This design was run with modified .lib files in place of the original ASAP7 PDK's. Gate delays, capacitances and power were changed (see the excerpt below), so these are not the results of the original ASAP7. The PDK's .lef, .gds and wire RC files are unchanged.

## src/rtl/bouncing_box_renderer_if.sv

```systemverilog
// Pixel stream between the VGA timing driver, the box renderer and the display side.
// Latency 2 pixelEn strobes from inputs to outputs; no backpressure, pixelEn is a pure strobe.
interface bouncing_box_renderer_if;
    logic       pixelEn;
    logic [9:0] xOrd;
    logic [9:0] yOrd;
    logic       visible;
    logic       hSyncIn;
    logic       vSyncIn;
    logic [5:0] rgb;
    logic       hSyncOut;
    logic       vSyncOut;
    logic       visibleOut;

    modport master (
        output pixelEn, xOrd, yOrd, visible, hSyncIn, vSyncIn,
        input  rgb, hSyncOut, vSyncOut, visibleOut
    );

    modport slave (
        input  pixelEn, xOrd, yOrd, visible, hSyncIn, vSyncIn,
        output rgb, hSyncOut, vSyncOut, visibleOut
    );
endinterface

```

## src/rtl/bouncing_box_renderer.sv

```systemverilog
// Draws a bordered box bouncing once per frame; RGB and syncs leave 2 pixelEn strobes after entry.
// No backpressure: every register advances only on pixelEn and holds otherwise.
module bouncing_box_renderer #(
    parameter int          RES_X    = 500,
    parameter int          RES_Y    = 500,
    parameter int          BOX_SIZE = 32,
    parameter int          STEP     = 2,
    parameter logic [5:0]  BG_COLOR = 6'h01
) (
    input  logic                      i_clock,
    input  logic                      i_reset,
    input  logic                      i_run,
    bouncing_box_renderer_if.slave    pix,
    output logic [7:0]                o_frameCount
);

    localparam logic [10:0] BOX_W  = 11'(BOX_SIZE);
    localparam logic [10:0] STEP_W = 11'(STEP);
    localparam logic [10:0] MAX_X  = 11'(RES_X - BOX_SIZE);
    localparam logic [10:0] MAX_Y  = 11'(RES_Y - BOX_SIZE);

    // Returns {next_dir, next_pos}; dir 1 means moving towards larger coordinates.
    function automatic logic [10:0] bounce(input logic [9:0] pos, input logic dir,
                                           input logic [10:0] maxp);
        logic [10:0] p;
        p = {1'b0, pos};
        if (dir) begin
            if (p + STEP_W >= maxp) bounce = {1'b0, maxp[9:0]};
            else                    bounce = {1'b1, 10'(p + STEP_W)};
        end else begin
            if (p <= STEP_W)        bounce = {1'b1, 10'd0};
            else                    bounce = {1'b0, 10'(p - STEP_W)};
        end
    endfunction

    logic [9:0]  r_box_x;
    logic [9:0]  r_box_y;
    logic        r_dir_x;
    logic        r_dir_y;
    logic        r_vsync_prev;
    logic [7:0]  r_frame_cnt;

    logic        r_in_box1;
    logic        r_border1;
    logic        r_vis1;
    logic        r_hs1;
    logic        r_vs1;

    logic [5:0]  r_rgb2;
    logic        r_hs2;
    logic        r_vs2;
    logic        r_vis2;

    logic [10:0] w_x;
    logic [10:0] w_y;
    logic [10:0] w_bx;
    logic [10:0] w_by;
    logic [10:0] w_bx_end;
    logic [10:0] w_by_end;
    logic        w_in_box;
    logic        w_border;
    logic        w_tick;
    logic [10:0] w_bounce_x;
    logic [10:0] w_bounce_y;
    logic [5:0]  w_colour;

    assign w_x      = {1'b0, pix.xOrd};
    assign w_y      = {1'b0, pix.yOrd};
    assign w_bx     = {1'b0, r_box_x};
    assign w_by     = {1'b0, r_box_y};
    assign w_bx_end = w_bx + BOX_W;
    assign w_by_end = w_by + BOX_W;

    assign w_in_box = (w_x >= w_bx) && (w_x < w_bx_end) &&
                      (w_y >= w_by) && (w_y < w_by_end);
    assign w_border = w_in_box &&
                      ((w_x == w_bx) || (w_x == w_bx_end - 11'd1) ||
                       (w_y == w_by) || (w_y == w_by_end - 11'd1));

    // Falling edge of vsync marks the start of vertical blanking: safe moment to move the box.
    assign w_tick     = r_vsync_prev & ~pix.vSyncIn;
    assign w_bounce_x = bounce(r_box_x, r_dir_x, MAX_X);
    assign w_bounce_y = bounce(r_box_y, r_dir_y, MAX_Y);

    always_comb begin
        w_colour = BG_COLOR;
        if (!r_vis1)         w_colour = 6'h00;
        else if (r_border1)  w_colour = 6'h3F;
        else if (r_in_box1)  w_colour = r_frame_cnt[7:2];
    end

    always_ff @(posedge i_clock) begin
        if (i_reset) begin
            r_box_x      <= '0;
            r_box_y      <= '0;
            r_dir_x      <= 1'b1;
            r_dir_y      <= 1'b1;
            r_vsync_prev <= 1'b1;
            r_frame_cnt  <= '0;
            r_in_box1    <= 1'b0;
            r_border1    <= 1'b0;
            r_vis1       <= 1'b0;
            r_hs1        <= 1'b1;
            r_vs1        <= 1'b1;
            r_rgb2       <= '0;
            r_hs2        <= 1'b1;
            r_vs2        <= 1'b1;
            r_vis2       <= 1'b0;
        end else if (pix.pixelEn) begin
            r_vsync_prev <= pix.vSyncIn;
            if (w_tick) begin
                r_frame_cnt <= r_frame_cnt + 8'd1;
                if (i_run) begin
                    r_box_x <= w_bounce_x[9:0];
                    r_dir_x <= w_bounce_x[10];
                    r_box_y <= w_bounce_y[9:0];
                    r_dir_y <= w_bounce_y[10];
                end
            end
            r_in_box1 <= w_in_box;
            r_border1 <= w_border;
            r_vis1    <= pix.visible;
            r_hs1     <= pix.hSyncIn;
            r_vs1     <= pix.vSyncIn;
            r_rgb2    <= w_colour;
            r_hs2     <= r_hs1;
            r_vs2     <= r_vs1;
            r_vis2    <= r_vis1;
        end
    end

    assign pix.rgb        = r_rgb2;
    assign pix.hSyncOut   = r_hs2;
    assign pix.vSyncOut   = r_vs2;
    assign pix.visibleOut = r_vis2;
    assign o_frameCount   = r_frame_cnt;

endmodule

```

## src/flat_wrapper.sv

```systemverilog
// flat-port wrapper written by rule: the top's interface ports become plain ports
module bouncing_box_renderer_flat 
#(
    parameter int          RES_X    = 500,
    parameter int          RES_Y    = 500,
    parameter int          BOX_SIZE = 32,
    parameter int          STEP     = 2,
    parameter logic [5:0]  BG_COLOR = 6'h01
)
  (i_clock, i_reset, i_run, o_frameCount, pix_pixelEn, pix_xOrd, pix_yOrd, pix_visible, pix_hSyncIn, pix_vSyncIn, pix_rgb, pix_hSyncOut, pix_vSyncOut, pix_visibleOut);
  bouncing_box_renderer_if pix_i ();
  input  logic i_clock;
  input  logic i_reset;
  input  logic i_run;
  output logic [7:0] o_frameCount;
  input wire logic [$bits(pix_i.pixelEn)-1:0] pix_pixelEn;
  input wire logic [$bits(pix_i.xOrd)-1:0] pix_xOrd;
  input wire logic [$bits(pix_i.yOrd)-1:0] pix_yOrd;
  input wire logic [$bits(pix_i.visible)-1:0] pix_visible;
  input wire logic [$bits(pix_i.hSyncIn)-1:0] pix_hSyncIn;
  input wire logic [$bits(pix_i.vSyncIn)-1:0] pix_vSyncIn;
  output wire logic [$bits(pix_i.rgb)-1:0] pix_rgb;
  output wire logic [$bits(pix_i.hSyncOut)-1:0] pix_hSyncOut;
  output wire logic [$bits(pix_i.vSyncOut)-1:0] pix_vSyncOut;
  output wire logic [$bits(pix_i.visibleOut)-1:0] pix_visibleOut;
  assign pix_i.pixelEn = pix_pixelEn;
  assign pix_i.xOrd = pix_xOrd;
  assign pix_i.yOrd = pix_yOrd;
  assign pix_i.visible = pix_visible;
  assign pix_i.hSyncIn = pix_hSyncIn;
  assign pix_i.vSyncIn = pix_vSyncIn;
  assign pix_rgb = pix_i.rgb;
  assign pix_hSyncOut = pix_i.hSyncOut;
  assign pix_vSyncOut = pix_i.vSyncOut;
  assign pix_visibleOut = pix_i.visibleOut;
  bouncing_box_renderer #(.RES_X(RES_X), .RES_Y(RES_Y), .BOX_SIZE(BOX_SIZE), .STEP(STEP), .BG_COLOR(BG_COLOR)) u_core (.i_clock(i_clock), .i_reset(i_reset), .i_run(i_run), .pix(pix_i), .o_frameCount(o_frameCount));
endmodule
```

## config.mk

```make
export PLATFORM = asap7
export DESIGN_NAME = bouncing_box_renderer_flat
export DESIGN_NICKNAME = d
export VERILOG_FILES = /design/src/rtl/bouncing_box_renderer_if.sv /design/src/rtl/bouncing_box_renderer.sv /design/src/flat_wrapper.sv
export SDC_FILE = /design/constraint.sdc
export NUM_CORES = 1
export LEC_CHECK = 0
export ABC_AREA = 0
export ABC_CLOCK_PERIOD_IN_PS = 610
export BUFFER_PORTS_ARGS = -buffer_cell BUFx2_ASAP7_75t_R
export CAP_MARGIN = 20
export CORE_ASPECT_RATIO = 0.6
export CORE_MARGIN = 1.2
export CORE_UTILIZATION = 45
export CORNER = TC
export CTS_CLUSTER_DIAMETER = 10
export DETAILED_ROUTE_END_ITERATION = 7
export PLACE_DENSITY = 0.65
export SKIP_LAST_GASP = 1
export SYNTH_ARGS = -nofsm -noshare
export SYNTH_HDL_FRONTEND = slang
export SYNTH_SLANG_ARGS = --single-unit
export TC_NLDM_LIB_FILES = /design/modified/asap7sc7p5t_AO_RVT_TT_nldm_211120.lib /design/modified/asap7sc7p5t_INVBUF_RVT_TT_nldm_220122.lib /design/modified/asap7sc7p5t_OA_RVT_TT_nldm_211120.lib /design/modified/asap7sc7p5t_SIMPLE_RVT_TT_nldm_211120.lib /design/modified/asap7sc7p5t_SEQ_RVT_TT_nldm_220123.lib
```

## constraint.sdc

```tcl
# times in ps, capacitances in fF
create_clock -name i_clock -period 610 [get_ports i_clock]
set_input_delay 30.5 -clock i_clock [delete_from_list [all_inputs] [get_ports i_clock]]
set_output_delay 30.5 -clock i_clock [all_outputs]
set_load 5 [all_outputs]
```

## asap7_excerpts/config.mk

```make
# Excerpt of asap7/config.mk
# The design's config.mk overrides what is set with ?=.
export DONT_USE_CELLS          = *x1p*_ASAP7* *xp*_ASAP7*
export DONT_USE_CELLS          += SDF* ICG*
export IO_PLACER_H             ?= M4
export IO_PLACER_V             ?= M5
export MIN_ROUTING_LAYER       ?= M2
export MIN_CLK_ROUTING_LAYER   ?= M4
export MAX_ROUTING_LAYER       ?= M7
```

## asap7_excerpts/tech.lef

```lef
# Excerpt of asap7/lef/asap7_tech_1x_201209.lef
LAYER M2
  TYPE ROUTING ;
  DIRECTION HORIZONTAL ;
  WIDTH 0.018 ;
  PITCH 0.045 0.036 ;
END M2
LAYER M3
  TYPE ROUTING ;
  DIRECTION VERTICAL ;
  PITCH 0.036 ;
  WIDTH 0.018 ;
END M3
LAYER M4
  TYPE ROUTING ;
  DIRECTION HORIZONTAL ;
  PITCH 0.048 ;
  WIDTH 0.024 ;
END M4
LAYER M5
  TYPE ROUTING ;
  DIRECTION VERTICAL ;
  PITCH 0.048 ;
  WIDTH 0.024 ;
END M5
LAYER M6
  TYPE ROUTING ;
  DIRECTION HORIZONTAL ;
  PITCH 0.064 ;
  WIDTH 0.032 ;
END M6
LAYER M7
  TYPE ROUTING ;
  DIRECTION VERTICAL ;
  PITCH 0.064 ;
  WIDTH 0.032 ;
  TYPE ROUTING ;
  DIRECTION VERTICAL ;
END M7
# Excerpt of asap7/lef/asap7sc7p5t_28_R_1x_220121a.lef
SITE asap7sc7p5t
  CLASS CORE ;
  SIZE 0.054 BY 0.270 ;
END asap7sc7p5t
```

## asap7_excerpts/setRC.tcl

```tcl
# Excerpt of asap7/setRC.tcl
# kohm/um and fF/um, for estimates until the routed wires are extracted.
set_layer_rc -layer M2 -resistance 4.62311E-02 -capacitance 1.84542E-01
set_layer_rc -layer M3 -resistance 3.63251E-02 -capacitance 1.53955E-01
set_layer_rc -layer M4 -resistance 2.03083E-02 -capacitance 1.89434E-01
set_layer_rc -layer M5 -resistance 1.93005E-02 -capacitance 1.71593E-01
set_layer_rc -layer M6 -resistance 1.18619E-02 -capacitance 1.76146E-01
set_layer_rc -layer M7 -resistance 1.25311E-02 -capacitance 1.47030E-01
set_wire_rc -signal -resistance 3.23151E-02 -capacitance 1.73323E-01
set_wire_rc -clock -resistance 5.13971E-02 -capacitance 1.44549E-01
```

## asap7_excerpts/modified/cells.lib

```liberty
/* modified .lib: these are not the original PDK's values */
/* Excerpt of the modified library that the flow read. Cells: for some kinds of gate, the type with
   the most instances after synthesis of run 1. Some cells of the worst setup path after synthesis
   of run 1 are included. Some of that path's arcs have their delay table, with only the index
   points near the path's slews and loads. Where several tables fit an arc's edges, the slowest sets
   its delay; tables that set no delay on this path are left out. Further tables are examples, with
   their first few index points only. Units and nominal conditions, the same in each file, are given
   once. Other cells, attributes and tables are omitted. */
/* /design/modified/asap7sc7p5t_AO_RVT_TT_nldm_211120.lib (modified) */
library (asap7sc7p5t_AO_RVT_TT_nldm_211120) {
  delay_model : table_lookup;
  capacitive_load_unit (1,ff);
  leakage_power_unit : "1pW";
  time_unit : "1ps";
  voltage_unit : "1V";
  input_threshold_pct_fall : 50;
  input_threshold_pct_rise : 50;
  nom_voltage : 0.7;
  output_threshold_pct_fall : 50;
  output_threshold_pct_rise : 50;
  slew_lower_threshold_pct_fall : 10;
  slew_lower_threshold_pct_rise : 10;
  slew_upper_threshold_pct_fall : 90;
  slew_upper_threshold_pct_rise : 90;
  lu_table_template (delay_template_7x7_x1) {
    variable_1 : input_net_transition;
    variable_2 : total_output_net_capacitance;
  }
  power_lut_template (power_template_7x7_x1) {
    variable_1 : input_transition_time;
    variable_2 : total_output_net_capacitance;
  }
  cell (AO21x1_ASAP7_75t_R) {
    area : 0.08748;
    leakage_power () {
      value : 167.44;
    }
    pin (Y) {
      direction : output;
      function : "(A1 * A2) + (B)";
      internal_power () {
        related_pin : "B";
        when : "(!A1 * !A2)";
        rise_power (power_template_7x7_x1) {
          index_1 ("5, 10");
          index_2 ("0.72, 1.44, 2.88");
          values ( \
            "0.100061, 0.104075, 0.107361", \
            "0.0959429, 0.0997296, 0.103136" \
          );
        }
      }
    }
    pin (A1) {
      direction : input;
      capacitance : 0.572706;
      rise_capacitance : 0.572706;
      fall_capacitance : 0.563903;
    }
    pin (A2) {
      direction : input;
      capacitance : 0.587121;
      rise_capacitance : 0.587121;
      fall_capacitance : 0.586698;
    }
    pin (B) {
      direction : input;
      capacitance : 0.587859;
      rise_capacitance : 0.581445;
      fall_capacitance : 0.587859;
    }
  }
  cell (AO32x1_ASAP7_75t_R) {
    area : 0.11664;
    pin (Y) {
      direction : output;
      function : "(A1 * A2 * A3) + (B1 * B2)";
      timing () {
        related_pin : "B1";
        timing_sense : positive_unate;
        timing_type : combinational;
        when : "(A1 * A2 * !A3 * B2)";
        cell_fall (delay_template_7x7_x1) {
          index_1 ("5, 10");
          index_2 ("0.72, 1.44");
          values ( \
            "28.9781, 32.4977", \
            "30.4329, 34.067" \
          );
        }
      }
    }
    pin (A1) {
      direction : input;
      capacitance : 0.517471;
      rise_capacitance : 0.513466;
      fall_capacitance : 0.517471;
    }
    pin (A2) {
      direction : input;
      capacitance : 0.429378;
      rise_capacitance : 0.429378;
      fall_capacitance : 0.425577;
    }
    pin (A3) {
      direction : input;
      capacitance : 0.479287;
      rise_capacitance : 0.479287;
      fall_capacitance : 0.474883;
    }
    pin (B1) {
      direction : input;
      capacitance : 0.456343;
      rise_capacitance : 0.456343;
      fall_capacitance : 0.456328;
    }
    pin (B2) {
      direction : input;
      capacitance : 0.413167;
      rise_capacitance : 0.413167;
      fall_capacitance : 0.407338;
    }
  }
  cell (AOI21x1_ASAP7_75t_R) {
    area : 0.11664;
    pin (Y) {
      direction : output;
      function : "(!A1 * !B) + (!A2 * !B)";
      timing () {
        related_pin : "A2";
        timing_sense : negative_unate;
        timing_type : combinational;
        cell_rise (delay_template_7x7_x1) {
          index_1 ("10, 20");
          index_2 ("0.36, 0.72");
          values ( \
            "10.5112, 11.9734", \
            "12.8432, 14.5398" \
          );
        }
      }
    }
    pin (A1) {
      direction : input;
      capacitance : 1.1459;
      rise_capacitance : 1.13179;
      fall_capacitance : 1.1459;
    }
    pin (A2) {
      direction : input;
      capacitance : 0.992188;
      rise_capacitance : 0.992188;
      fall_capacitance : 0.991339;
    }
    pin (B) {
      direction : input;
      capacitance : 1.1684;
      rise_capacitance : 1.1684;
      fall_capacitance : 1.16637;
    }
  }
}
/* /design/modified/asap7sc7p5t_INVBUF_RVT_TT_nldm_220122.lib (modified) */
library (asap7sc7p5t_INVBUF_RVT_TT_nldm_211120) {
  lu_table_template (delay_template_7x7_x1) {
    variable_1 : input_net_transition;
    variable_2 : total_output_net_capacitance;
  }
  cell (BUFx2_ASAP7_75t_R) {
    area : 0.0729;
    leakage_power () {
      value : 174.625;
    }
    pin (Y) {
      direction : output;
      function : "A";
    }
    pin (A) {
      direction : input;
      capacitance : 0.571679;
      rise_capacitance : 0.571679;
      fall_capacitance : 0.571626;
    }
  }
  cell (BUFx6f_ASAP7_75t_R) {
    area : 0.1458;
    pin (Y) {
      direction : output;
      function : "A";
      timing () {
        related_pin : "A";
        timing_sense : positive_unate;
        timing_type : combinational;
        cell_fall (delay_template_7x7_x1) {
          index_1 ("5, 10, 20");
          index_2 ("2.88, 5.76");
          values ( \
            "15.3801, 17.5612", \
            "17.1552, 19.3381", \
            "20.6226, 22.7745" \
          );
        }
      }
    }
    pin (A) {
      direction : input;
      capacitance : 1.28707;
      rise_capacitance : 1.28581;
      fall_capacitance : 1.28707;
    }
  }
  cell (INVx1_ASAP7_75t_R) {
    area : 0.04374;
    leakage_power () {
      value : 60.3674;
    }
    pin (Y) {
      direction : output;
      function : "!A";
      timing () {
        related_pin : "A";
        timing_sense : negative_unate;
        timing_type : combinational;
        cell_rise (delay_template_7x7_x1) {
          index_1 ("5, 10");
          index_2 ("0.72, 1.44, 2.88");
          values ( \
            "6.56179, 9.34919, 14.7967", \
            "8.26439, 11.0351, 16.4473" \
          );
        }
      }
    }
    pin (A) {
      direction : input;
      capacitance : 0.663323;
      rise_capacitance : 0.663323;
      fall_capacitance : 0.663022;
    }
  }
}
/* /design/modified/asap7sc7p5t_OA_RVT_TT_nldm_211120.lib (modified) */
library (asap7sc7p5t_OA_RVT_TT_nldm_211120) {
  lu_table_template (delay_template_7x7_x1) {
    variable_1 : input_net_transition;
    variable_2 : total_output_net_capacitance;
  }
  power_lut_template (power_template_7x7_x1) {
    variable_1 : input_transition_time;
    variable_2 : total_output_net_capacitance;
  }
  cell (OA211x2_ASAP7_75t_R) {
    area : 0.11664;
    leakage_power () {
      value : 122.003;
    }
    pin (Y) {
      direction : output;
      function : "(A1 * B * C) + (A2 * B * C)";
      timing () {
        related_pin : "B";
        timing_sense : positive_unate;
        timing_type : combinational;
        when : "(A1 * A2 * C)";
        cell_fall (delay_template_7x7_x1) {
          index_1 ("10, 20, 40");
          index_2 ("1.44, 2.88");
          values ( \
            "25.4164, 28.2059", \
            "27.6937, 30.4697", \
            "32.9322, 35.6715" \
          );
        }
      }
      internal_power () {
        related_pin : "C";
        when : "(!A1 * A2 * B)";
        rise_power (power_template_7x7_x1) {
          index_1 ("5, 10, 20");
          index_2 ("1.44, 2.88");
          values ( \
            "0.147785, 0.15264", \
            "0.146237, 0.151201", \
            "0.145135, 0.149718" \
          );
        }
      }
    }
    pin (A1) {
      direction : input;
      capacitance : 0.414878;
      rise_capacitance : 0.410655;
      fall_capacitance : 0.414878;
    }
    pin (A2) {
      direction : input;
      capacitance : 0.439372;
      rise_capacitance : 0.439153;
      fall_capacitance : 0.439372;
    }
    pin (B) {
      direction : input;
      capacitance : 0.33474;
      rise_capacitance : 0.33474;
      fall_capacitance : 0.329417;
    }
    pin (C) {
      direction : input;
      capacitance : 0.343786;
      rise_capacitance : 0.343786;
      fall_capacitance : 0.336478;
    }
  }
}
/* /design/modified/asap7sc7p5t_SIMPLE_RVT_TT_nldm_211120.lib (modified) */
library (asap7sc7p5t_SIMPLE_RVT_TT_nldm_211120) {
  lu_table_template (delay_template_7x7_x1) {
    variable_1 : input_net_transition;
    variable_2 : total_output_net_capacitance;
  }
  cell (AND2x2_ASAP7_75t_R) {
    area : 0.08748;
    leakage_power () {
      value : 112.34;
    }
    pin (Y) {
      direction : output;
      function : "(A * B)";
      timing () {
        related_pin : "A";
        timing_sense : positive_unate;
        timing_type : combinational;
        cell_rise (delay_template_7x7_x1) {
          index_1 ("5, 10, 20");
          index_2 ("1.44, 2.88, 5.76");
          values ( \
            "14.3238, 16.9651, 21.5541", \
            "15.2166, 17.85, 22.4566", \
            "16.9183, 19.5471, 24.142" \
          );
        }
      }
    }
    pin (A) {
      direction : input;
      capacitance : 0.468826;
      rise_capacitance : 0.468826;
      fall_capacitance : 0.456;
    }
    pin (B) {
      direction : input;
      capacitance : 0.510532;
      rise_capacitance : 0.510244;
      fall_capacitance : 0.510532;
    }
  }
  cell (MAJx2_ASAP7_75t_R) {
    area : 0.13122;
    leakage_power () {
      value : 194.675;
    }
    pin (Y) {
      direction : output;
      function : "(A * B) + (A * C) + (B * C)";
      timing () {
        related_pin : "C";
        timing_sense : positive_unate;
        timing_type : combinational;
        when : "(!A * B)";
        cell_fall (delay_template_7x7_x1) {
          index_1 ("10, 20, 40");
          index_2 ("1.44, 2.88");
          values ( \
            "21.2583, 23.8895", \
            "23.3885, 26.0204", \
            "27.2481, 29.8717" \
          );
        }
      }
    }
    pin (A) {
      direction : input;
      capacitance : 0.705189;
      rise_capacitance : 0.70476;
      fall_capacitance : 0.705189;
    }
    pin (B) {
      direction : input;
      capacitance : 1.3307;
      rise_capacitance : 1.32015;
      fall_capacitance : 1.3307;
    }
    pin (C) {
      direction : input;
      capacitance : 1.13163;
      rise_capacitance : 1.13163;
      fall_capacitance : 1.13065;
    }
  }
  cell (NAND2x1_ASAP7_75t_R) {
    area : 0.08748;
    leakage_power () {
      value : 105.833;
    }
    pin (Y) {
      direction : output;
      function : "(!A) + (!B)";
      timing () {
        related_pin : "A";
        timing_sense : negative_unate;
        timing_type : combinational;
        cell_rise (delay_template_7x7_x1) {
          index_1 ("5, 10");
          index_2 ("0.72, 1.44");
          values ( \
            "6.33003, 8.13819", \
            "7.37642, 9.24394" \
          );
        }
      }
    }
    pin (A) {
      direction : input;
      capacitance : 0.861459;
      rise_capacitance : 0.861459;
      fall_capacitance : 0.829955;
    }
    pin (B) {
      direction : input;
      capacitance : 0.861588;
      rise_capacitance : 0.860293;
      fall_capacitance : 0.861588;
    }
  }
  cell (NOR2x1_ASAP7_75t_R) {
    area : 0.08748;
    leakage_power () {
      value : 95.1928;
    }
    pin (Y) {
      direction : output;
      function : "(!A * !B)";
      timing () {
        related_pin : "A";
        timing_sense : negative_unate;
        timing_type : combinational;
        cell_rise (delay_template_7x7_x1) {
          index_1 ("5, 10, 20");
          index_2 ("0.72, 1.44, 2.88");
          values ( \
            "5.98252, 7.79102, 11.3538", \
            "6.95173, 8.77451, 12.3558", \
            "8.49057, 10.5189, 14.1194" \
          );
        }
      }
    }
    pin (A) {
      direction : input;
      capacitance : 0.801088;
      rise_capacitance : 0.770994;
      fall_capacitance : 0.801088;
    }
    pin (B) {
      direction : input;
      capacitance : 0.813744;
      rise_capacitance : 0.813744;
      fall_capacitance : 0.811768;
    }
  }
  cell (OR3x1_ASAP7_75t_R) {
    area : 0.08748;
    leakage_power () {
      value : 69.1505;
    }
    pin (Y) {
      direction : output;
      function : "(A) + (B) + (C)";
      timing () {
        related_pin : "B";
        timing_sense : positive_unate;
        timing_type : combinational;
        cell_fall (delay_template_7x7_x1) {
          index_1 ("10, 20, 40, 80");
          index_2 ("0.72, 1.44");
          values ( \
            "29.4277, 33.1209", \
            "31.8951, 35.5898", \
            "36.5098, 40.2495", \
            "43.4568, 47.3874" \
          );
        }
      }
    }
    pin (A) {
      direction : input;
      capacitance : 0.502783;
      rise_capacitance : 0.502783;
      fall_capacitance : 0.501;
    }
    pin (B) {
      direction : input;
      capacitance : 0.470103;
      rise_capacitance : 0.460482;
      fall_capacitance : 0.470103;
    }
    pin (C) {
      direction : input;
      capacitance : 0.470346;
      rise_capacitance : 0.459827;
      fall_capacitance : 0.470346;
    }
  }
  cell (XNOR2x2_ASAP7_75t_R) {
    area : 0.16038;
    leakage_power () {
      value : 224.71;
    }
    pin (Y) {
      direction : output;
      function : "(A * B) + (!A * !B)";
      timing () {
        related_pin : "A";
        timing_sense : positive_unate;
        timing_type : combinational;
        when : "B";
        cell_rise (delay_template_7x7_x1) {
          index_1 ("5, 10");
          index_2 ("1.44, 2.88");
          values ( \
            "15.8643, 18.5416", \
            "16.7008, 19.3777" \
          );
        }
      }
    }
    pin (A) {
      direction : input;
      capacitance : 0.855936;
      rise_capacitance : 0.852186;
      fall_capacitance : 0.855936;
    }
    pin (B) {
      direction : input;
      capacitance : 0.827506;
      rise_capacitance : 0.827506;
      fall_capacitance : 0.735478;
    }
  }
}
/* /design/modified/asap7sc7p5t_SEQ_RVT_TT_nldm_220123.lib (modified) */
library (asap7sc7p5t_SEQ_RVT_TT_nldm_220123) {
  lu_table_template (delay_template_7x7) {
    variable_1 : input_net_transition;
    variable_2 : total_output_net_capacitance;
  }
  power_lut_template (passive_power_template_7x1) {
    variable_1 : input_transition_time;
  }
  cell (DFFHQNx1_ASAP7_75t_R) {
    area : 0.2916;
    leakage_power () {
      value : 172.303;
    }
    pin (QN) {
      direction : output;
      function : "IQN";
      timing () {
        related_pin : "CLK";
        timing_sense : non_unate;
        timing_type : rising_edge;
        cell_fall (delay_template_7x7) {
          index_1 ("5, 10");
          index_2 ("0.72, 1.44, 2.88");
          values ( \
            "50.3901, 56.1983, 65.4288", \
            "52.3202, 58.1268, 67.3582" \
          );
        }
      }
    }
    pin (CLK) {
      direction : input;
      capacitance : 0.50322;
      rise_capacitance : 0.502935;
      fall_capacitance : 0.50322;
      internal_power () {
        when : "(!D * !QN)";
        fall_power (passive_power_template_7x1) {
          index_1 ("5, 10, 20");
          values ( \
            "0.533668, 0.530477, 0.524991" \
          );
        }
      }
    }
    pin (D) {
      direction : input;
      capacitance : 0.592351;
      rise_capacitance : 0.592351;
      fall_capacitance : 0.589048;
    }
    ff (IQN,IQNN) {
      clocked_on : "CLK";
      next_state : "!D";
    }
  }
}
```

The following results are with the modified .lib, not the original.
## Word-level counts from Yosys, hierarchy flattened

Index checks and enable logic that the tools add are counted.
Widths: inputs -> output; s select.

| word-level totals | value |
|---|---|
| output and inout bits | 17 |
| bits in registers | 44 |

| cells by class | value |
|---|---|
| order comparisons | 8 |
| eq/ne operators | 4 |
| multiplexer cells | 9 |
| reductions and logical operators | 9 |
| $add $sub $neg | 9 |
| bitwise operators | 2 |

Operator list:

| operator | number |
|---|---|
| $mux 11 | 6 |
| $add 10x2->11 const B | 2 |
| $add 10x6->11 const B | 2 |
| $eq 10x11->1 | 2 |
| $ge 11x9->1 const B | 2 |
| $lt 10x11->1 | 2 |
| $sub 11x1->11 const B | 2 |
| $eq 10x10->1 | 2 |
| $ge 10x10->1 | 2 |
| $le 10x2->1 const B | 2 |
| $sub 10x2->10 const B | 2 |
| $mux 6 | 3 |
| $add 8x1->8 const B | 1 |
| $logic_and 1x1->1 | 4 |
| $logic_or 1x1->1 | 3 |
| $reduce_and 3->1 | 1 |
| $reduce_and 2->1 | 1 |
| $and 1x1->1 | 1 |
| $not 1->1 | 1 |

## Depth between registers and ports, before layout

Gate-level depths: netlist of run 1.

| logic depth | value |
|---|---|
| depth after elaboration | 7 |
| depth in mapped cells | 9 |
| depth with buffers taken out | 7 |

## Worst setup path before layout of run 1

No wires, ideal clock.

| path | value |
|---|---|
| path type | reg2reg |
| start point | reg u_core.r_box_x[6] |
| end point | reg u_core.r_border1 |
| arrival | 290.3 ps |
| setup slack | 295.8 ps |
| data required time | 586.1 ps |
| clock period less this slack | 314.2 ps |
| library setup time | 23.9 ps |
| buffers on the path | 1 |
| cell stages (with the launch flop) | 9 |
| cell sequence | DFFHQNx1 > OR3x1 > BUFx6f > MAJx2 > AO32x1 > OA211x2 > OR4x1 > OR4x1 > AOI21x1 |

| between the ends | value |
|---|---|
| longest elaborated chain between the ends | 7 |
| elaborated cells on any way between the ends | 13 |

RTL lines:

| what | RTL line | RTL |
|---|---|---|
| from (decl) | bouncing_box_renderer.sv:36 | `logic [9:0] r_box_x;` |
| from (signal assigned) | bouncing_box_renderer.sv:114 | `r_box_x <= w_bounce_x[9:0];` |
| $add 10x6->11 | bouncing_box_renderer.sv:71 | `assign w_bx_end = w_bx + BOX_W;` |
| $sub 11x1->11 | bouncing_box_renderer.sv:77 | `((w_x == w_bx) \|\| (w_x == w_bx_end - 11'd1) \|\|` |
| $eq 10x11->1 | bouncing_box_renderer.sv:77 |  |
| $logic_or 1x1->1 (2 in a row) | bouncing_box_renderer.sv:77 |  |
| $logic_or 1x1->1 | bouncing_box_renderer.sv:78 | `(w_y == w_by) \|\| (w_y == w_by_end - 11'd1));` |
| $logic_and 1x1->1 * | bouncing_box_renderer.sv:76 | `assign w_border = w_in_box &&` |
| to (signal assigned) | bouncing_box_renderer.sv:121 | `r_border1 <= w_border;` |
| to (decl) | bouncing_box_renderer.sv:44 | `logic r_border1;` |

Mark *: on every way between the ends. The rest lies on a longest branch, timed or not.
A chain may end at the register's enable or synchronous reset.

## Final worst setup path of run 1

| path | value |
|---|---|
| start point | reg u_core.r_box_x[5] |
| end point | reg u_core.r_border1 |

The elaborated chain is that of the path after synthesis.

## Cells and area after synthesis of run 1, for the excerpt's cell types

Cells by type:

| cell | number | total area (sq um) |
|---|---|---|
| INVx1 | 57 | 2.493 |
| AO21x1 | 44 | 3.849 |
| BUFx2 | 43 | 3.135 |
| DFFHQNx1 | 42 | 12.247 |
| OR3x1 | 32 | 2.799 |
| OA211x2 | 31 | 3.616 |
| AND2x2 | 25 | 2.187 |
| NAND2x1 | 25 | 2.187 |
| XNOR2x2 | 18 | 2.887 |
| NOR2x1 | 9 | 0.787 |
| AO32x1 | 7 | 0.816 |
| AOI21x1 | 7 | 0.816 |
| MAJx2 | 5 | 0.656 |
| BUFx6f | 1 | 0.146 |
| other types (23) | 163 | 19.698 |
| total | 509 | 58.320 |

## Cell delays on the worst setup path before layout of run 1

No wires, ideal clock.

| launch | value |
|---|---|
| path type | reg2reg |
| launch clock arrival | 0.0 ps |

Arc by arc:

| cell | timing arc | transitions | input slew (ps) | fanout | load capacitance (fF) | cell delay (ps) | output arrival (ps) |
|---|---|---|---|---|---|---|---|
| DFFHQNx1 | CLK to QN | rise to fall | 0.0 | 5 | 2.76 | 62.7 | 62.7 |
| OR3x1 | B to Y | fall to fall | 37.9 | 1 | 1.29 | 39.0 | 101.7 |
| BUFx6f | A to Y | fall to fall | 16.8 | 9 | 5.72 | 21.6 | 123.3 |
| MAJx2 | C to Y | fall to fall | 11.0 | 1 | 0.46 | 19.7 | 143.0 |
| AO32x1 | B1 to Y | fall to fall | 6.8 | 2 | 0.83 | 30.0 | 173.0 |
| OA211x2 | B to Y | fall to fall | 13.0 | 1 | 0.47 | 24.2 | 197.2 |
| OR4x1 | C to Y | fall to fall | 8.5 | 2 | 0.94 | 39.1 | 236.3 |
| OR4x1 | C to Y | fall to fall | 16.1 | 1 | 0.99 | 41.0 | 277.3 |
| AOI21x1 | A2 to Y | fall to rise | 16.5 | 1 | 0.59 | 13.1 | 290.3 |

| at the end point | value |
|---|---|
| arrival | 290.3 ps |
| data required time | 586.1 ps |
| setup slack | 295.8 ps |

The following results are with the modified .lib, not the original.
==> impl_metrics.toml, run 1 <==
[run_status]
status = "finished clean"

[synthesis]
syn_area_sq_um = 58.3
netlist.area_leader.share_pct = 21.0
syn_inst = 509
yosysUniqueCellTypes = 37
seq_area_frac_synth_pct = 21.0
syn_area_per_cell_sq_um = 0.115
yosysTopAreaCell = "DFFHQNx1"
synth_nets = 536
ys_ff_latch = 42
synthTopCellsByArea = "DFFHQNx1 21%, AO21x1 6.6%, OA211x2 6.2%, BUFx2 5.4%, XNOR2x2 4.9%"
yosysWarnings = 1

[clocking]
cts_max_level = 2
cts_tree = "built"
clk_latency_ps = 58
cts_made_buffers = 5
cts-root-buf = "BUFx4"
clk_pin_slew_ps = 28
clk_path_buf_depth = 2
cts_setup_buffers = 0
cts.sinks = 42

[worst_setup_path]
path_class = "register to register"
worstPathArrival_ps = 440
worst_setup_path_start_kind = "register"
crit_top_cell = "OR4x1"
crit_buf_inv = 0
cpPeakStageDelay_ps = 122
crit_required_ps = 651
worst_path_max_delay_cell = "DFFHQNx1"
crit_chain = "OR3x1, MAJx2, AO32x1, OA211x2, OR4x1, OR4x1, AOI21x1"
critPathMaxFanout = 21
path_delay_family = "simple AND/OR/NAND/NOR gates"
critPathCaptureType = "register"

[floorplanning]
io_pins = 44
die_x_microns = 17.1
start_util_pct = 46.1
die-area_sq_um = 192
std_cell_rows = 32
die_h_microns = 11.2
core_sq_um = 126

[timing]
final.period_utilization_pct = 65.5
hold_violations = 0
layout_min_cycle_time_ps = 399
hold_slack_ps = 4.16
max_freq_mhz = 2500
relSlewSlack_pct = 49.1
rsz0062_at_grt = "no"
slew_viol_final = 0
worstMarginPinSlew_ps = 163
finalSetupViolations = 0
fin_setup_tns_ps = 0
finClkSkew_ps = 4.59

[grt]
grt_overflow = 0
grt_pass1_vias = 4208
grtUsageTotal_pct = 8.06
grt_max_degree = 24
grt_pass1_wl_microns = 2030

[detailed_routing]
ant_nets = 0
drt_first_pass_iters = 4
dr_wl_m4_microns = 140
m3_length_microns = 529
highest_layer = "M5"
num_vias = 4790
finalWirelength_microns = 1290
wl_m2_microns = 605
viasPerCell = 8.24
post-route-drc-count = 0
drt-initial-drc-count = 162
post_drt_wl_per_cell_microns = 2.23

[hold_path]
hold_path_class = "input port to register"

[placement]
dp_hpwl_microns = 971
dp_cells = 572
place_area_sq_um = 60.0
port_buffers = 43
routabilityCongestion = 0.588

[finish]
nets = 543
final_cells = 581
drive_above_1_share_pct = 36.9
nFillCells = 690
area_delta_synth_final_pct = 5.22
finish.instance_area_sq_um = 61.4
antenna_cells_inserted = 0

[power_and_ir_drop]
ir_drop_mv = 1.15
p_per_area_nw_per_um2 = 3490
p_leak_nw = 52.4
total_power_mw = 0.214

[run]
drv_cap = 0
[area by class of cell]
type                            count  area, sq um  area share [%]
Multi-Input combinational cell    366         40.3            65.7
Clock buffer                        7         1.15            1.88
Sequential cell                    42         12.2            20.0
Timing Repair Buffer               44         3.21            5.23
Tap cell                           64         1.87            3.04
Clock inverter                      1        0.102           0.166
Inverter                           57         2.49            4.06
[sequential cells by signal, summed over array words and instances, names as in the netlist]
register	cells
u_core.r_box_x	9
u_core.r_box_y	9
u_core.o_frameCount	8
u_core.pix.rgb	6
u_core.pix.hSyncOut	1
u_core.pix.vSyncOut	1
u_core.pix.visibleOut	1
u_core.r_border1	1
u_core.r_dir_x	1
u_core.r_dir_y	1
u_core.r_hs1	1
u_core.r_in_box1	1
u_core.r_vis1	1
u_core.r_vs1	1
[through the flow]
| stage | utilization (%) | worst slack [ps] |
|---|---|---|
| 2_1_floorplan | - | 296 |
| 3_3_place_gp | 47.5 | 225 |
| 3_5_place_dp | 47.5 | 220 |
| 4_1_cts | 48.5 | 217 |
| 5_1_grt | 48.5 | 202 |
| 6_report | 48.5 | 211 |
[worst register-to-register path, delay by kind of cell, from the launching register on]
| family | cells | stage delay [ps] |
|---|---|---|
| adder cells (fa/ha/maj) | 1 | 29 |
| AND/OR/NAND/NOR | 3 | 164 |
| flip-flops | 1 | 121 |
| AO/OA/AOI/OAI | 3 | 71 |
[layer usage]
layer | track usage, % | vias to the layer above
M5 | 1.18 | 0
M6 | 0 | 0
M1 | - | 1839
M7 | 0 | -
M4 | 2.06 | 25
M3 | 13.4 | 345
M2 | 22.7 | 2581
[cell usage after synthesis, drive strengths merged]
| cell | instances |
|---|---|
| OAI21 | 14 |
| NOR3 | 2 |
| AO31 | 1 |
| AO221 | 10 |
| OA222 | 1 |
| OA21 | 24 |
| OA211 | 31 |
| OR4 | 10 |
| AO222 | 1 |
| AND3 | 19 |
| XNOR2 | 18 |
| AOI221 | 2 |
| AO32 | 7 |
| AND2 | 25 |
| OR3 | 33 |
| NAND3 | 3 |
| AOI211 | 9 |
| DFFHQN | 42 |
| BUF | 44 |
| INV | 57 |
| AO21 | 44 |
| OA31 | 2 |
| XOR2 | 11 |
| AND5 | 4 |
| OR2 | 18 |
| OR5 | 4 |
| AO22 | 8 |
| AND4 | 14 |
| MAJ | 5 |
| AOI22 | 1 |
| OAI22 | 3 |
| AO211 | 1 |
| AOI21 | 7 |
| NAND2 | 25 |
| NOR2 | 9 |
[power by group]
part	internal (mW)	total, mW	switching, mW	leakage (nW)
sequential	0.0787	0.0852	0.00643	6.96
combinational	0.0309	0.0612	0.0303	43.2
clock	0.0371	0.0679	0.0308	2.22
total	0.147	0.214	0.0675	52.4
[cell families after synthesis]
family | Yosys count | synth area share (%)
xor gates and xnor gates | 29 | 7.98
and+or+nand+nor | 166 | 26.6
buffers and inverters | 101 | 9.90
AOI/OAI and AO/OA | 166 | 33.5
DFF | 42 | 21.0
adders and majority gates | 5 | 1.13
[timing repair]
item | in CTS | in global routing
resized for setup | 0 | 0
hold endpoints to repair | 1 | 0
hold buffers | 1 | 0
[final timing paths]
| check | endpoint | start | slack, ps | cells past startpoint |
|---|---|---|---|---|
| min reg2reg | u_core.o_frameCount[3] | u_core.o_frameCount[2] | 64 | 2 |
| max | u_core.r_border1 | u_core.r_box_x[5] | 211 | 7 |
| max reg2reg | u_core.r_border1 | u_core.r_box_x[5] | 211 | 7 |
| min | u_core.r_vis1 | pix_visible | 4 | 3 |
[placed cells by master (no fill, tap or decap), types with 11 or more instances in the layout]
cell type and count:
INVx1 57, AO21x1 44, BUFx2 44, DFFHQNx1 42, OR3x1 32, OA211x2 31, NAND2x1 25, AND2x2 25
OA21x2 24, AND3x1 19, OR2x2 18, XNOR2x2 18, OAI21x1 14, AND4x1 14, XOR2x2 11
(Power assumes the default switching activity.)
==> inputs of run 2 (changes only) <==
- ABC_CLOCK_PERIOD_IN_PS: 610 -> 360
- PLACE_DENSITY: 0.65 -> 0.68
- clock period: 610 -> 360 ps (I/O delays scaled with it)
The following results are with the modified .lib, not the original.
==> run 2 against run 1 <==
Against the previous run:
- design area increased by 3.8%
- via count increased by 4.0%
- sequential share of layout area decreased by 0.73 points
- critical path type unchanged
- largest cell class unchanged
==> impl_metrics.toml, run 2 (synthesized netlist as in run 1, its figures left out) <==
[run_status]
status = "finished clean"

[power_and_ir_drop]
intPower_mw = 0.243
ir_drop_mv = 2.31
p_per_area_nw_per_um2 = 5710
p_leak_nw = 58.0
p_switching_mw = 0.120
p_comb_share_pct = 31.4
clockPowerShare_pct = 30.3
total_power_mw = 0.364
swShare_pct = 33.1
p_seq_share_pct = 38.3

[clocking]
ctsResizeCount = 0
cts_setup_buffers = 0
cts.sinks = 42
clk_latency_ps = 58
cts_tree = "built"
cts_made_buffers = 5
cts_max_level = 2
holdBufCountCts = 8
clk_pin_slew_ps = 28
cts-root-buf = "BUFx4"
clk_path_buf_depth = 2

[timing]
relSlewSlack_pct = 55.1
hold_slack_ps = 8.08
rsz0062_at_grt = "no"
hold_violations = 0
fin_setup_tns_ps = 0
layout_min_cycle_time_ps = 333
max_freq_mhz = 3010
final.period_utilization_pct = 92.4
finalSetupViolations = 0
worstMarginPinSlew_ps = 144
finClkSkew_ps = 3.98
slew_viol_final = 0

[finish]
nets = 571
layout_common_cells = "57 x INVx1, 51 x BUFx2, 44 x AO21x1"
drive_above_1_share_pct = 40.2
antenna_cells_inserted = 0
area_delta_synth_final_pct = 9.20
final_common_cell = "INVx1"
nFillCells = 639

[detailed_routing]
drt_first_pass_iters = 5
post-route-drc-count = 0
num_vias = 4982
ant_nets = 0
viasPerCell = 8.18
finalWirelength_microns = 1340
drt-initial-drc-count = 203
post_drt_wl_per_cell_microns = 2.19

[placement]
port_buffers = 43
dp_hpwl_microns = 1020
routabilityCongestion = 0.597

[worst_setup_path]
worstPathArrival_ps = 374
crit_chain = "OR5x1, XNOR2x2, OR5x1, AO21x1, OA211x2, AOI211x1"
critPathMaxFanout = 14
crit_required_ps = 402
worst_path_max_delay_cell = "DFFHQNx1"
worst_setup_path_start_kind = "register"
crit_buf_inv = 0
critPathCaptureType = "register"
crit_top_cell = "OR5x1"
r2r_cells = 6
cpPeakStageDelay_ps = 103
crit_cells = 6
path_class = "register to register"
path_delay_family = "simple AND/OR/NAND/NOR gates"

[grt]
grt_pass1_vias = 4380
grt_overflow = 0
grtUsageTotal_pct = 8.37
grt_max_degree = 24
grt_pass1_wl_microns = 2110

[floorplanning]
die_h_microns = 11.2
die_x_microns = 17.1
start_util_pct = 46.1
std_cell_rows = 32
core_sq_um = 126
io_pins = 44
die-area_sq_um = 192

[hold_path]
hold_path_class = "input port to register"
holdPathStages = 4

[run]
drv_cap = 0
[run 2: changes by cell type in the layout (fill, tap and decap cells not counted), sizes merged]
cell,previous run,this run
BUF,51,78
INV,58,59
[run 2: through the flow]
stage / instances / util, % / setup WS [ps] / area (sq um)
after global routing: 609 / 50.4 / 21.3 / 63.7
after detailed placement: 593 / 49.0 / 34.1 / 61.9
after floorplan: 509 / - / 45.8 / 58.3
final: 609 / 50.4 / 27.4 / 63.7
after global placement: 593 / 49.0 / 37.6 / 61.9
after CTS: 609 / 50.4 / 31.7 / 63.7
[run 2: final timing paths]
kind | start | endpoint | slack (ps)
max | u_core.r_box_x[3] | u_core.r_box_x[4] | 27
min | pix_visible | u_core.r_vis1 | 8
max reg2reg | u_core.r_box_x[3] | u_core.r_box_x[4] | 27
min reg2reg | u_core.o_frameCount[2] | u_core.o_frameCount[3] | 65
[run 2: layout make-up]
type                       instances  area, sq um  area share, %
timing repair buffer              72         5.61           8.81
clock buffer                       6        0.948           1.49
sequential                        42         12.2           19.2
multi-input combinational        366         40.3           63.3
inverter                          57         2.49           3.91
tap                               64         1.87           2.93
clock inverter                     2        0.219          0.343
[run 2: tightest hold or removal path: cells and delay by family]
kind / cells / cell delay [ps]
AOI/OAI and AO/OA: 1 / 20
buffers and inverters: 3 / 47
[run 2: per-layer routing]
layer / routed length, microns / GRT usage, % / part of all wire (%)
M7: 0 / 0 / 0
M6: 0 / 0 / 0
M5: 33 / 1.51 / 2.5
M4: 173 / 2.29 / 13
M3: 532 / 13.7 / 40
M2: 596 / 23.4 / 45
[run 2: power by group through the flow]
stage	clock (mW)	sequential (mW)	combinational [mW]
detailed placement	0	0.145	0.111
global placement	0	0.145	0.110
floorplan	0	0.142	0.0944
global route	0.115	0.140	0.119
finish	0.110	0.139	0.114
CTS	0.111	0.139	0.113
==> inputs of run 3 (changes only) <==
- CORE_ASPECT_RATIO: 0.6 -> unset
The following results are with the modified .lib, not the original.
==> run 3 against run 2 <==
Against the previous run:
- count of clock-buffer cells in the layout grew 1
- utilization grew 0.82 points
- hold slack lost 6.5 ps
- die area shrank 0.93%
- via count shrank 3.6%
- global-route usage shrank 0.45 points
- non-clock buffer count is the same
- sequential share of layout area shrank 0.17 points
==> impl_metrics.toml, run 3 (synthesized netlist as in run 1, its figures left out) <==
[run_status]
status = "finished clean"

[detailed_routing]
post_drt_wl_per_cell_microns = 2.00
highest_layer = "M5"
post-route-drc-count = 0
num_vias = 4805
drt-initial-drc-count = 128
ant_nets = 0
viasPerCell = 7.66
dr_wl_m4_microns = 84
m3_length_microns = 642
wl_m2_microns = 502
finalWirelength_microns = 1260
drt_first_pass_iters = 4

[clocking]
clk_pin_slew_ps = 27
cts_made_buffers = 5
cts_tree = "built"
clk_path_buf_depth = 2
cts-root-buf = "BUFx4"
cts.sinks = 42
cts_max_level = 2
clk_latency_ps = 57
ctsResizeCount = 0

[timing]
layout_min_cycle_time_ps = 331
max_freq_mhz = 3020
rsz0062_at_grt = "no"
hold_violations = 0
final.period_utilization_pct = 91.9
finalSetupViolations = 0
slew_viol_final = 0
fin_setup_tns_ps = 0
hold_slack_ps = 1.59
relSlewSlack_pct = 54.2
worstMarginPinSlew_ps = 147
finClkSkew_ps = 4.13

[power_and_ir_drop]
p_seq_share_pct = 37.7
intPower_mw = 0.252
p_switching_mw = 0.115
swShare_pct = 31.3
p_comb_share_pct = 30.8
total_power_mw = 0.368
clockPowerShare_pct = 31.5
ir_drop_mv = 2.20
p_per_area_nw_per_um2 = 5720
p_leak_nw = 58.0

[finish]
drive_above_1_share_pct = 40.2
area_delta_synth_final_pct = 10.2
nets = 571
final_common_cell = "INVx1"
final_cells = 627
layout_common_cells = "57 x INVx1, 50 x BUFx2, 44 x AO21x1"
antenna_cells_inserted = 0
fin_util_pct = 51.2

[worst_setup_path]
worstPathArrival_ps = 372
path_delay_family = "simple AND/OR/NAND/NOR gates"
path_class = "register to register"
critPathMaxFanout = 8
cpPeakStageDelay_ps = 82
crit_buf_inv = 0
crit_top_cell = "OR4x1"
critPathCaptureType = "register"
worst_setup_path_start_kind = "register"
crit_chain = "OR3x2, OA211x2, OR3x1, AO21x1, OR4x1, OR4x1, AOI21x1"
crit_required_ps = 401
worst_path_max_delay_cell = "DFFHQNx1"

[floorplanning]
die-area_sq_um = 190
std_cell_rows = 41
core_sq_um = 126
io_pins = 44
die_x_microns = 13.8
start_util_pct = 46.5
die_h_microns = 13.8

[placement]
routabilityCongestion = 0.560
dp_cells = 612
dp_hpwl_microns = 960
port_buffers = 43

[hold_path]
hold_path_class = "input port to register"

[grt]
grt_pass1_vias = 4402
grt_overflow = 0
grt_pass1_wl_microns = 2050
grtUsageTotal_pct = 7.92
grt_max_degree = 24

[run]
drv_cap = 0
==> run 3: cell type report <==
type	instances	area (sq um)
Multi-Input combinational cell	366	40.3
Timing Repair Buffer	72	5.57
Inverter	57	2.49
Clock inverter	1	0.102
Fill cell	679	61.3
Clock buffer	7	1.15
Tap cell	82	2.39
Sequential cell	42	12.2
==> run 3: tightest hold or removal path: cells and delay by family <==
kind | cells | cell delay (ps)
compound gates | 1 | 23
buf+inv | 1 | 21
simple gates | 1 | 13
==> run 3: final timing paths <==
| check | slack [ps] | depth (start not counted) | to | startpoint |
|---|---|---|---|---|
| worst max-delay path | 29 | 7 | u_core.r_border1 | u_core.r_box_y[6] |
| worst min-delay path | 2 | 3 | u_core.r_dir_y | i_run |
| worst max register to register | 29 | 7 | u_core.r_border1 | u_core.r_box_y[6] |
| worst min register to register | 65 | 2 | u_core.o_frameCount[3] | u_core.o_frameCount[2] |
==> run 3: metrics by stage <==
step | setup WS [ps] | instance area (sq um)
floorplan | 45.8 | 58.3
global placement | 37.1 | 62.5
detailed placement | 35.5 | 62.5
CTS | 31.4 | 64.2
global route | 22.5 | 64.3
finish | 29.3 | 64.3
==> run 3: routing by layer <==
layer  global-route usage [%]  vias up
M3                       16.9      246
M1                          -     1895
M2                       18.2     2639
M4                       1.40       25
M7                          0        -
M6                          0        0
M5                       1.66        0
==> run 3: what timing repair did <==
item,in CTS,in global routing
setup endpoints to repair,0,0
setup buffers,0,0
endpoints found under the hold margin,10,1
hold buffers,6,1
==> run 3: power by group through the flow <==
| stage | Sequential (mW) | Clock [mW] | Combinational [mW] |
|---|---|---|---|
| 2_1_floorplan | 0.142 | 0 | 0.0944 |
| 3_3_place_gp | 0.144 | 0 | 0.111 |
| 3_5_place_dp | 0.144 | 0 | 0.111 |
| 4_1_cts | 0.139 | 0.117 | 0.113 |
| 5_1_grt | 0.139 | 0.121 | 0.119 |
| 6_report | 0.139 | 0.116 | 0.113 |
